<file path="src/rtl/parking_gate_arbiter.sv">
// parking_gate_arbiter: shared barrier lane arbiter that owns the occupancy count.
// Define PARK_EXIT_PRIORITY_EN to make exit win every tie instead of round-robin.
module parking_gate_arbiter #(
    parameter int CAPACITY     = 999,
    parameter int CNT_W        = 10,
    parameter int OPEN_CYCLES  = 12_000_000,
    parameter int GUARD_CYCLES = 1_200_000,
    parameter int TMR_W        = 24
) (
    input  logic             clk,
    input  logic             rst,
    input  logic             entry_req,
    input  logic             exit_req,
    input  logic             car_in,
    input  logic             car_out,
    output logic             gate_open,
    output logic             grant_entry,
    output logic             grant_exit,
    output logic [CNT_W-1:0] occupancy,
    output logic             full,
    output logic             empty,
    output logic             timeout
);
    typedef enum logic [1:0] {IDLE, GNT_IN, GNT_OUT, GUARD} state_t;

    state_t            r_state;
    state_t            w_next;
    state_t            w_arb;
    logic [TMR_W-1:0]  r_tmr;
    logic              w_ent_ok;
    logic              w_ext_ok;
    logic              w_tie;
    logic              w_pick_exit;
    logic              w_granted;
    logic              w_pass;
    logic              w_open_end;
    logic              w_guard_end;
    logic              w_decide;
    logic [CNT_W-1:0]  w_occ;
    logic              w_gate;
    logic              w_ge;
    logic              w_gx;
    logic              w_to;
`ifndef PARK_EXIT_PRIORITY_EN
    logic              r_last_exit;
`endif

    // Arbitration happens in IDLE and on the last GUARD cycle, so a held
    // request is granted immediately after the guard window closes.
    always_comb begin
        w_ent_ok    = entry_req && !full;
        w_ext_ok    = exit_req && !empty;
        w_tie       = w_ent_ok && w_ext_ok;
`ifdef PARK_EXIT_PRIORITY_EN
        w_pick_exit = w_ext_ok;
`else
        w_pick_exit = w_tie ? !r_last_exit : w_ext_ok;
`endif
        w_arb       = w_pick_exit ? GNT_OUT : (w_ent_ok ? GNT_IN : IDLE);
        w_granted   = r_state == GNT_IN || r_state == GNT_OUT;
        w_pass      = (r_state == GNT_IN && car_in) || (r_state == GNT_OUT && car_out);
        w_open_end  = r_tmr == TMR_W'(OPEN_CYCLES - 1);
        w_guard_end = r_tmr == TMR_W'(GUARD_CYCLES - 1);
        w_decide    = r_state == IDLE || (r_state == GUARD && w_guard_end);
    end

    always_comb begin
        w_next = r_state;
        if (w_decide)
            w_next = w_arb;
        else if (w_granted && (w_pass || w_open_end))
            w_next = GUARD;
    end

    always_comb begin
        w_occ = occupancy;
        if (r_state == GNT_IN && car_in && occupancy < CNT_W'(CAPACITY))
            w_occ = occupancy + CNT_W'(1);
        else if (r_state == GNT_OUT && car_out && occupancy != '0)
            w_occ = occupancy - CNT_W'(1);
        w_gate = w_next == GNT_IN || w_next == GNT_OUT;
        w_ge   = w_next == GNT_IN;
        w_gx   = w_next == GNT_OUT;
        w_to   = w_granted && w_open_end && !w_pass;
    end

    always_ff @(posedge clk) begin
        if (rst) begin
            r_state     <= IDLE;
            r_tmr       <= '0;
            occupancy   <= '0;
            full        <= 1'b0;
            empty       <= 1'b1;
            gate_open   <= 1'b0;
            grant_entry <= 1'b0;
            grant_exit  <= 1'b0;
            timeout     <= 1'b0;
        end else begin
            r_state     <= w_next;
            r_tmr       <= (w_next != r_state) ? '0 : r_tmr + TMR_W'(1);
            occupancy   <= w_occ;
            full        <= w_occ == CNT_W'(CAPACITY);
            empty       <= w_occ == '0;
            gate_open   <= w_gate;
            grant_entry <= w_ge;
            grant_exit  <= w_gx;
            timeout     <= w_to;
        end
    end

`ifndef PARK_EXIT_PRIORITY_EN
    always_ff @(posedge clk) begin
        if (rst)
            r_last_exit <= 1'b1;
        else if (w_decide && w_tie)
            r_last_exit <= w_pick_exit;
    end
`endif
endmodule

</file>
<file path="config.mk">
export PLATFORM = asap7
export DESIGN_NAME = parking_gate_arbiter
export DESIGN_NICKNAME = d
export VERILOG_FILES = /design/src/rtl/parking_gate_arbiter.sv
export SDC_FILE = /design/constraint.sdc
export NUM_CORES = 1
export LEC_CHECK = 0
export BUFFER_PORTS_ARGS = -buffer_cell BUFx4_ASAP7_75t_R
export CORE_MARGIN = 1
export CORE_UTILIZATION = 60
export CORNER = BC
export CTS_CLUSTER_SIZE = 28
export DETAILED_ROUTE_END_ITERATION = 10
export PLACE_DENSITY = 0.82
export SLEW_MARGIN = 20
export SYNTH_ARGS = -nofsm -noshare
export SYNTH_HDL_FRONTEND = slang
export SYNTH_SLANG_ARGS = --single-unit
export TNS_END_PERCENT = 1
</file>
<file path="constraint.sdc">
# times in ps, capacitances in fF
create_clock -name clk -period 380 [get_ports clk]
set_input_delay 76 -clock clk [delete_from_list [all_inputs] [get_ports clk]]
set_output_delay 76 -clock clk [all_outputs]
set_load 2 [all_outputs]
</file>
# Yosys cells after proc, flatten, opt, wreduce, memory -nomap -nowiden
# Cells that the tools add are included.
# Widths: inputs -> output; s select.
[totals] regBits=43 out_inout_bits=16 word_cells=55
[classes] addsub=3 n_lt_le_gt_ge=1 n_eq_ne=9 muxes=7 reduce_logical=25
[ops] op="$add 24x1->24 const B" count=1
[ops] op="$eq 24x21->1 const B" count=1
[ops] op="$eq 24x24->1 const B" count=1
[ops] op="$mux 10" count=2
[ops] op="$logic_and 1x1->1" count=12
[ops] op="$add 10x1->10 const B" count=1
[ops] op="$eq 10x10->1 const B" count=1
[ops] op="$logic_not 10->1" count=1
[ops] op="$lt 10x10->1 const B" count=1
[ops] op="$reduce_bool 10->1" count=1
[ops] op="$sub 10x1->10 const B" count=1
[ops] op="$eq 2x2->1 const B" count=3
[ops] op="$mux 2" count=3
[ops] op="$logic_or 1x1->1" count=5
[ops] op="$eq 2x1->1 const B" count=2
[ops] op="$logic_not 1->1" count=4
[ops] op="$logic_not 2->1" count=1
[ops] op="$mux 1" count=2
[ops] op="$ne 2x2->1" count=1
[ops] op="$reduce_or 2->1" count=1

# Depth between registers and ports, before layout
# Gate-level depths: netlist of the first run.
[depth] word_depth=9 depth_mapped=9 ltp_nobuf=7

# Least setup slack after synthesis of the first run
# OpenSTA, ideal clock, no wires.
[synth_timing] path_kind="register -> register" start="reg r_tmr[0]" end="reg r_tmr[23]" setup_ps=15.2 t_arrival_ps=295.9 t_required_ps=364.8 path_slack_ps=68.9 stages_incl_launch_ff=9 path_buffers=1 cell_sequence="DFFHQNx1 -> OR4x1 -> BUFx3 -> OR4x1 -> OR5x1 -> OR5x1 -> OR4x1 -> XOR2x2 -> AND3x2"
[synth_between] elab_chain_cells=7 elab_cells_between_ends=11 classes_between="add/sub (1); eq/ne (3); mux (2); reduce/logical (5)"
[synth_lines] element="start, declared" line="29" source="logic [TMR_W-1:0] r_tmr;"
[synth_lines] element="start signal, assigned" line="100" source="r_tmr <= (w_next != r_state) ? '0 : r_tmr + TMR_W'(1);"
[synth_lines] element="$eq 24x24->1" line="62" source="w_open_end = r_tmr == TMR_W'(OPEN_CYCLES - 1);"
[synth_lines] element="$logic_or 1x1->1" line="71" source="else if (w_granted && (w_pass || w_open_end))"
[synth_lines] element="$logic_and 1x1->1" line="71"
[synth_lines] element="$mux 2" line="71"
[synth_lines] element="$mux 2" line="69" source="if (w_decide)"
[synth_lines] element="$ne 2x2->1" line="100"
[synth_lines] element="$reduce_or 2->1 (no line)"
# Parallel ways exist; a longest one is shown, timed or not.
# A chain may end at the register's enable or synchronous reset.

# Final worst setup path of the first run
# Same ends and word-level chain as after synthesis.

==> results of run 1 <==
## layer usage
metal  GRT usage  up-vias
M1             -      949
M2        0.1748     1213
M3        0.1401      100
M4       0.02618       14
M5       0.01823        0
M6             0        0
M7             0        -
## power groups by stage
stage	Clock, W	Sequential [W]	Combinational (W)
3_5_place_dp	0	0.000197	0.0000823
5_1_grt	0.0000924	0.000191	0.0000863
6_report	0.0000870	0.000191	0.0000824
2_1_floorplan	0	0.000197	0.0000779
3_3_place_gp	0	0.000197	0.0000819
4_1_cts	0.0000882	0.000190	0.0000826
## worst min-delay path by stage
stage,startpoint,end,slack (ps),depth (start not counted)
after detailed placement,r_tmr[3],r_tmr[3],46,2
after global placement,r_tmr[3],r_tmr[3],46,2
after global routing,rst,occupancy[5],49,2
after floorplan,r_tmr[3],r_tmr[3],45,2
after CTS,r_tmr[3],r_tmr[3],47,2
final,r_tmr[3],r_tmr[3],47,2
## cells in the mapped netlist, drive strengths merged
cell	instances	share of area
AND2	17	0.044
AND3	20	0.052
AND4	22	0.066
AND5	5	0.017
AO21	3	0.0077
AO22	4	0.016
AO221	1	0.0043
AO31	1	0.0069
AO32	2	0.0069
AOI21	1	0.0034
AOI22	1	0.0043
BUF	10	0.026
DFFHQN	43	0.37
INV	30	0.039
NAND2	26	0.067
NAND3	3	0.014
NOR2	8	0.021
NOR3	3	0.014
OA21	2	0.0060
OA211	1	0.0034
OA22	2	0.0086
OAI21	8	0.028
OR2	7	0.018
OR3	10	0.026
OR4	7	0.021
OR5	6	0.021
XNOR2	14	0.066
XOR2	5	0.024
## kinds of logic after synthesis
kind of cell	synth area share
flops	0.3696
xor+xnor	0.08982
simple gates	0.3807
compound gates	0.09497
buf+inv	0.06489
## layout make-up
type | instances | area, sq um
Clock buffer | 8 | 0.6707
Timing Repair Buffer | 21 | 2.143
Sequential cell | 43 | 12.54
Fill cell | 304 | 16.90
Inverter | 30 | 1.312
Tap cell | 54 | 1.575
Multi-Input combinational cell | 179 | 19.19
## stage by stage
step	power, W	hold WS [ps]	area [sq um]	instances
3_3_place_gp	0.0002791	45.99	36.76	327
2_1_floorplan	0.0002745	44.64	33.93	262
3_5_place_dp	0.0002796	46.02	36.76	327
4_1_cts	0.0003611	46.93	37.43	335
5_1_grt	0.0003695	49.08	37.43	335
6_report	0.0003600	47.23	37.43	335
## worst reg2reg max path: stages, from the launching register on
cell      delay (ps)
DFFHQNx1          53
OR4x1             48
OR4x1             42
OR5x1             48
OR5x1             49
OR4x1             34
XOR2x2            26
AND3x2            20
## state kept, by name (all words and copies together) (netlist names)
register,count
empty,1
full,1
gate_open,1
grant_entry,1
grant_exit,1
occupancy,10
r_last_exit,1
r_state,2
r_tmr,24
timeout,1
==> results.ini, run 1 <==
[run_status]
status=complete, no violations

[hold_path]
worstHoldPathType=flop to flop

[route]
dr_wl_m4_microns=46
first_pass_iters=3
drt_wl_total_microns=526
highest_layer=M5
wl_m3_microns=246
drt-m2-wl_microns=221
antenna_left=0
drcViolationCount=0
drt-initial-drc-count=24
via_per_inst=6.794
vias=2276
avgRoutedWirePerCell_microns=1.570

[global_route]
grt_overflow=0
first_global_vias=2078
grt_pass1_wl_microns=865
grt_start_max_net_pins=25
grt_use_total=0.07374

[clocking]
cts.htree.levels=2
cts_resized=0
cts_hold_buffers=0
cts_buffer_depth=2
cts_setup_buffers=0
cts.reportedPaths.clkPinSlew_ps=27
cts_tree=built
cts_num_sinks=43
clock_latency_ps=40
cts_made_buffers=5
cts_root_buffer=BUFx2

[logic_synthesis]
avgSynthCellArea_sq_um=0.1295
yosysWarnings=1
syn-num-nets=268
synth_cell_types=32
syn_inst=262
syn_area_sq_um=33.93
yosys_register_bits=43
synth_seq_area_share=0.3696

[floorplan]
die_x_microns=9.519
io_pins=22
die_y_microns=9.519
initial_core_util=0.6245
num_rows=27
dieArea_sq_um=90.61
core_area_sq_um=54.33

[flow_run]
drv_cap=0

[critical_path]
cp_slowest_cell=DFFHQNx1
crit_type=flop to flop
path_max_fanout=8
slowest_delay_ps=53
critPathLaunchType=flop
r2r-end=r_tmr[23]
crit_end=r_tmr[23]
critPathTopFamily=simple AND/OR/NAND/NOR gates
path_buf_inv=0
reg2reg_depth=7
end_kind=flop
r2r-start=r_tmr[0]
critical_path.startpoint=r_tmr[0]
reg2reg_slack_ps=52
crit_chain=OR4x1, OR4x1, OR5x1, OR5x1, OR4x1, XOR2x2, AND3x2
arrival_ps=360
cp.depth=7
crit_path_frequent_cell=OR4x1
required_ps=412

[placement]
hpwl_microns=388.8
port_buffers=21
routabilityCongestion=0.5432
dp_slack_ps=54.52

[pwr]
intPower_w=0.0002521
pwr-share-comb=0.229
cellPowerDensity_mw_per_mm2=9618
power_switching_share=0.2997
clkPwrFrac=0.242
seq_power_share=0.529
cellLeakagePower_nw=23.35
ir_drop_uv=2463
p_sw_w=0.0001079

[final_layout]
fin_nets=286
area_growth_syn_to_layout_pct=10.31
layout-drive-gt1-share=0.2847
antenna_cells=0
final_cell_mix=DFFHQNx1 (43), INVx1 (30), NAND2x1 (26)
mostFrequentLayoutCell=DFFHQNx1
fin_util=0.6889

[sta]
finalCritPeriodShare=0.8621
min_period_ps=327.6
max_freq_mhz=3052
hold_viol_final=0
finalSetupViolCount=0
clock_skew_ps=3.516
worst_slack_ps=52.39
worstMarginPinSlew_ps=72.58
relSlewSlack=0.7732
rsz0062_at_grt=no
finalSetupTns_ps=0
drv_slew=0

Power figures use the tool's default switching activity.
==> run 2: changes to the inputs <==
Settings changed: BUFFER_PORTS_ARGS -buffer_cell BUFx4_ASAP7_75t_R to -buffer_cell BUFx2_ASAP7_75t_R.
==> run 2 against run 1 <==
First-iteration DRC count decreased by 29%. Utilization decreased by 1.0 points. Via count increased by 3.0%. Worst setup slack got worse by 0.13 ps. Total power increased by 1.3%. Global-route usage increased by 0.24 points. Combinational power decreased by 3.9%. Critical path depth unchanged. Routed wire length increased by 2.9%. Register-to-register slack about the same. Critical endpoint unchanged. Largest power group unchanged. Highest routed layer unchanged.
==> results.ini, run 2 (synthesis gave the netlist of run 1 again) <==
[global_route]
first_global_vias=2082  ; was 2,078
grt_pass1_wl_microns=901  ; was 865 microns
grt_overflow=0  ; unchanged
grt_start_max_net_pins=25  ; unchanged
grt_use_total=0.07614  ; was 0.07374

[floorplan]
die_y_microns=9.519  ; unchanged
num_rows=27  ; unchanged
core_area_sq_um=54.33  ; unchanged
io_pins=22  ; unchanged
dieArea_sq_um=90.61  ; unchanged
die_x_microns=9.519  ; unchanged
initial_core_util=0.6245  ; unchanged

[route]
first_pass_iters=2  ; was 3
drcViolationCount=0  ; unchanged
drt-initial-drc-count=17  ; was 24
drt_wl_total_microns=541  ; was 526 microns
vias=2345  ; was 2,276
antenna_left=0  ; unchanged
avgRoutedWirePerCell_microns=1.620  ; was 1.570 microns
via_per_inst=7.021  ; was 6.794

[sta]
finalSetupViolCount=0  ; unchanged
rsz0062_at_grt=no  ; unchanged
finalCritPeriodShare=0.8625  ; was 0.8621
finalSetupTns_ps=0  ; unchanged
relSlewSlack=0.7659  ; was 0.7732
max_freq_mhz=3051  ; was 3052 MHz
worst_slack_ps=52.26  ; was 52.39 ps
drv_slew=0  ; unchanged
hold_viol_final=0  ; unchanged
clock_skew_ps=4.423  ; was 3.516 ps
worstMarginPinSlew_ps=74.93  ; was 72.58 ps
hold_ws_ps=47.19  ; was 47.23 ps
min_period_ps=327.7  ; was 327.6 ps

[final_layout]
layout-drive-gt1-share=0.2821  ; was 0.2847
antenna_cells=0  ; unchanged
ff_latch_area_sq_um=12.54  ; unchanged
largest_reg_flops=24  ; unchanged
nFillCells=301  ; was 304
final_cell_mix=DFFHQNx1 (43), INVx1 (30), NAND2x1 (26), BUFx2 (26), AND4x1 (22)  ; was DFFHQNx1 (43), INVx1 (30), NAND2x1 (26)
mostFrequentLayoutCell=DFFHQNx1  ; unchanged
finalNonFillerCells=334  ; was 335
fin_nets=286  ; unchanged
multi_input_area_sq_um=19.19  ; unchanged
area_growth_syn_to_layout_pct=8.637  ; was 10.31%
top_regs=r_tmr: 24 flops, occupancy: 10 flops, r_state: 2 flops  ; unchanged
max_flop_register=r_tmr  ; unchanged

[clocking]
cts_root_buffer=BUFx2  ; unchanged
cts_resized=0  ; unchanged
clock_latency_ps=40  ; about the same
cts_made_buffers=5  ; unchanged
cts_hold_buffers=0  ; unchanged
cts_setup_buffers=0  ; unchanged
cts.htree.levels=2  ; unchanged
cts.reportedPaths.clkPinSlew_ps=27  ; about the same
cts_buffer_depth=2  ; unchanged
cts_tree=built  ; unchanged
cts_num_sinks=43  ; unchanged

[pwr]
ir_drop_uv=2271  ; was 2463 uV
total_power_w=0.0003648  ; was 0.0003600 W
cellPowerDensity_mw_per_mm2=9897  ; was 9618 mW/mm^2
cellLeakagePower_nw=22.66  ; was 23.35 nW

[placement]
placedCellCount=327  ; unchanged
dp_slack_ps=54.19  ; was 54.52 ps
hpwl_microns=401.9  ; was 388.8 microns
routabilityCongestion=0.5311  ; was 0.5432
port_buffers=21  ; unchanged

[critical_path]
critPathLaunchType=flop  ; unchanged
reg2reg_depth=7  ; unchanged
arrival_ps=359  ; was 360 ps
path_max_fanout=8  ; unchanged
required_ps=411  ; was 412 ps
reg2reg_slack_ps=52  ; about the same
r2r-end=r_tmr[23]  ; unchanged
end_kind=flop  ; unchanged
crit_type=flop to flop  ; unchanged
r2r-start=r_tmr[0]  ; unchanged

[hold_path]
worstHoldPathType=flop to flop  ; unchanged
hold_start=r_tmr[3]  ; unchanged
min_to=r_tmr[3]  ; unchanged
whs_path_depth=2  ; unchanged

[run_status]
status=complete, no violations  ; unchanged

[flow_run]
drv_cap=0  ; unchanged

-- run 2: worst max-delay path, stage by stage, from the launching register on --
cell and delay (ps):
DFFHQNx1 52, OR4x1 48, OR4x1 42, OR5x1 48, OR5x1 48, OR4x1 34, XOR2x2 26, AND3x2 20
-- run 2: worst max-delay path by stage --
stage | endpoint | cells past startpoint | start
floorplan | r_tmr[23] | 8 | r_tmr[0]
global placement | r_tmr[23] | 7 | r_tmr[0]
detailed placement | r_tmr[23] | 7 | r_tmr[0]
CTS | r_tmr[23] | 7 | r_tmr[0]
global route | r_tmr[23] | 7 | r_tmr[0]
finish | r_tmr[23] | 7 | r_tmr[0]
-- run 2: area by class of cell --
class | count | area share
well taps | 54 | 0.04272
clock buffers | 7 | 0.01938
inverters | 30 | 0.03560
repair buffers | 21 | 0.04153
flip-flops and latches | 43 | 0.3402
multi-input cells | 179 | 0.5206
-- run 2: stage by stage --
| stage | util | area [sq um] |
|---|---|---|
| 2_1_floorplan | - | 33.93 |
| 3_3_place_gp | 0.6653 | 36.14 |
| 3_5_place_dp | 0.6653 | 36.14 |
| 4_1_cts | 0.6785 | 36.86 |
| 5_1_grt | 0.6785 | 36.86 |
| 6_report | 0.6785 | 36.86 |
-- run 2: layer usage --
metal  routed length [microns]  vias to the layer above  global-route usage
M1                           -                      948                   -
M2                         236                     1281              0.1871
M3                         249                      100              0.1387
M4                          43                       16             0.02664
M5                          12                        0             0.02015
M6                           0                        0                   0
M7                           0                        -                   0
-- run 2: power breakdown --
| group | internal [W] | switching, W |
|---|---|---|
| Sequential | 0.000183 | 0.00000780 |
| Clock | 0.0000419 | 0.0000533 |
| Combinational | 0.0000323 | 0.0000468 |
==> run 3: changes to the inputs <==
Settings changed: CORE_MARGIN 1 to 1.2.
==> run 3 against run 2 <==
Sequential cell count stayed put. Total power hardly changed. Sequential share of layout area stayed put. Clock power hardly changed.
==> results.ini, run 3 (synthesis gave the netlist of run 1 again) <==
[global_route]
first_global_vias=2048  ; was 2,082
grt_pass1_wl_microns=885  ; was 901 microns
grt_overflow=0  ; unchanged
grt_use_total=0.06737  ; was 0.07614
grt_start_max_net_pins=25  ; unchanged

[placement]
hpwl_microns=402.5  ; was 401.9 microns
place_area_sq_um=36.14  ; unchanged
routabilityCongestion=0.5593  ; was 0.5311
dp_slack_ps=53.95  ; was 54.19 ps
port_buffers=21  ; unchanged

[route]
drt_wl_total_microns=532  ; was 541 microns
antenna_left=0  ; unchanged
first_pass_iters=4  ; was 2
avgRoutedWirePerCell_microns=1.593  ; was 1.620 microns
drcViolationCount=0  ; unchanged
vias=2290  ; was 2,345
drt-initial-drc-count=47  ; was 17
via_per_inst=6.856  ; was 7.021

[floorplan]
dieArea_sq_um=98.39  ; was 90.61 sq um
die_y_microns=9.919  ; was 9.519 microns
io_pins=22  ; unchanged
initial_core_util=0.6245  ; unchanged
core_area_sq_um=54.33  ; unchanged
die_x_microns=9.919  ; was 9.519 microns
num_rows=27  ; unchanged

[sta]
relSlewSlack=0.7632  ; was 0.7659
worstMarginPinSlew_ps=75.78  ; was 74.93 ps
max_freq_mhz=3080  ; was 3051 MHz
hold_viol_final=0  ; unchanged
clock_skew_ps=4.110  ; was 4.423 ps
finalSetupTns_ps=0  ; unchanged
hold_ws_ps=46.93  ; was 47.19 ps
finalCritPeriodShare=0.8543  ; was 0.8625
drv_slew=0  ; unchanged
finalSetupViolCount=0  ; unchanged
min_period_ps=324.6  ; was 327.7 ps
worst_slack_ps=55.35  ; was 52.26 ps
rsz0062_at_grt=no  ; unchanged

[clocking]
cts_made_buffers=5  ; unchanged
cts.htree.levels=2  ; unchanged
cts_root_buffer=BUFx2  ; unchanged
cts_tree=built  ; unchanged
cts_resized=0  ; unchanged
cts_buffer_depth=2  ; unchanged
cts_num_sinks=43  ; unchanged
cts_hold_buffers=0  ; unchanged
cts.reportedPaths.clkPinSlew_ps=28  ; was 27 ps
cts_setup_buffers=0  ; unchanged
clock_latency_ps=40  ; about the same

[final_layout]
mostFrequentLayoutCell=DFFHQNx1  ; unchanged
final_cell_mix=DFFHQNx1 (43), INVx1 (30), NAND2x1 (26), BUFx2 (26), AND4x1 (22)  ; unchanged
max_flop_register=r_tmr  ; unchanged
largest_reg_flops=24  ; unchanged
antenna_cells=0  ; unchanged
top_regs=r_tmr: 24 flops, occupancy: 10 flops, r_state: 2 flops  ; unchanged
stdcell_area_sq_um=36.86  ; unchanged
area_growth_syn_to_layout_pct=8.637  ; unchanged
fin_nets=286  ; unchanged
layout-drive-gt1-share=0.2821  ; unchanged

[critical_path]
required_ps=414  ; was 411 ps
arrival_ps=359  ; about the same
end_kind=flop  ; unchanged
crit_type=flop to flop  ; unchanged
critPathLaunchType=flop  ; unchanged
path_max_fanout=8  ; unchanged
reg2reg_slack_ps=55  ; was 52 ps

[pwr]
total_power_w=0.0003648  ; about the same
ir_drop_uv=2765  ; was 2271 uV
cellPowerDensity_mw_per_mm2=9898  ; was 9897 mW/mm^2
cellLeakagePower_nw=22.66  ; unchanged

[flow_run]
drv_cap=0  ; unchanged

[hold_path]
worstHoldPathType=flop to flop  ; unchanged

[run_status]
status=complete, no violations  ; unchanged

[run 3: cell counts in the layout (fill, tap and decap cells not counted)]
Identical to the previous run, type by type.
[run 3: per-stage QoR]
| stage | std cells | util |
|---|---|---|
| finish | 334 | 0.6785 |
| detailed placement | 327 | 0.6653 |
| global placement | 327 | 0.6653 |
| CTS | 334 | 0.6785 |
| global route | 334 | 0.6785 |
| floorplan | 262 | - |
[run 3: report_power, final]
group	switching (W)	internal (W)
Clock	0.0000533	0.0000420
Sequential	0.00000799	0.000183
Combinational	0.0000467	0.0000323
Total	0.000108	0.000257
[run 3: area by class of cell]
| type | count | area (sq um) |
|---|---|---|
| clock buffer | 7 | 0.7144 |
| fill | 303 | 17.47 |
| inverter | 30 | 1.312 |
| multi-input combinational | 179 | 19.19 |
| sequential | 43 | 12.54 |
| tap | 54 | 1.575 |
| timing repair buffer | 21 | 1.531 |
[run 3: metal layers]
metal	GRT usage	wire [microns]	vias to the layer above
M1	-	-	948
M2	0.1653	226	1202
M3	0.1210	239	122
M4	0.02467	52	18
M5	0.01837	14	0
M6	0	0	0
M7	0	0	-
[run 3: worst paths after layout]
| path | start | to | depth (start not counted) |
|---|---|---|---|
| max | r_tmr[0] | r_tmr[23] | 7 |
| min | r_tmr[3] | r_tmr[3] | 2 |
| max reg2reg | r_tmr[0] | r_tmr[23] | 7 |
| min reg2reg | r_tmr[3] | r_tmr[3] | 2 |
[run 3: critical path: stages, from the launching register on]
cell and delay, ps:
DFFHQNx1 53, OR4x1 48, OR4x1 41, OR5x1 48, OR5x1 48, OR4x1 34
XOR2x2 26, AND3x2 20
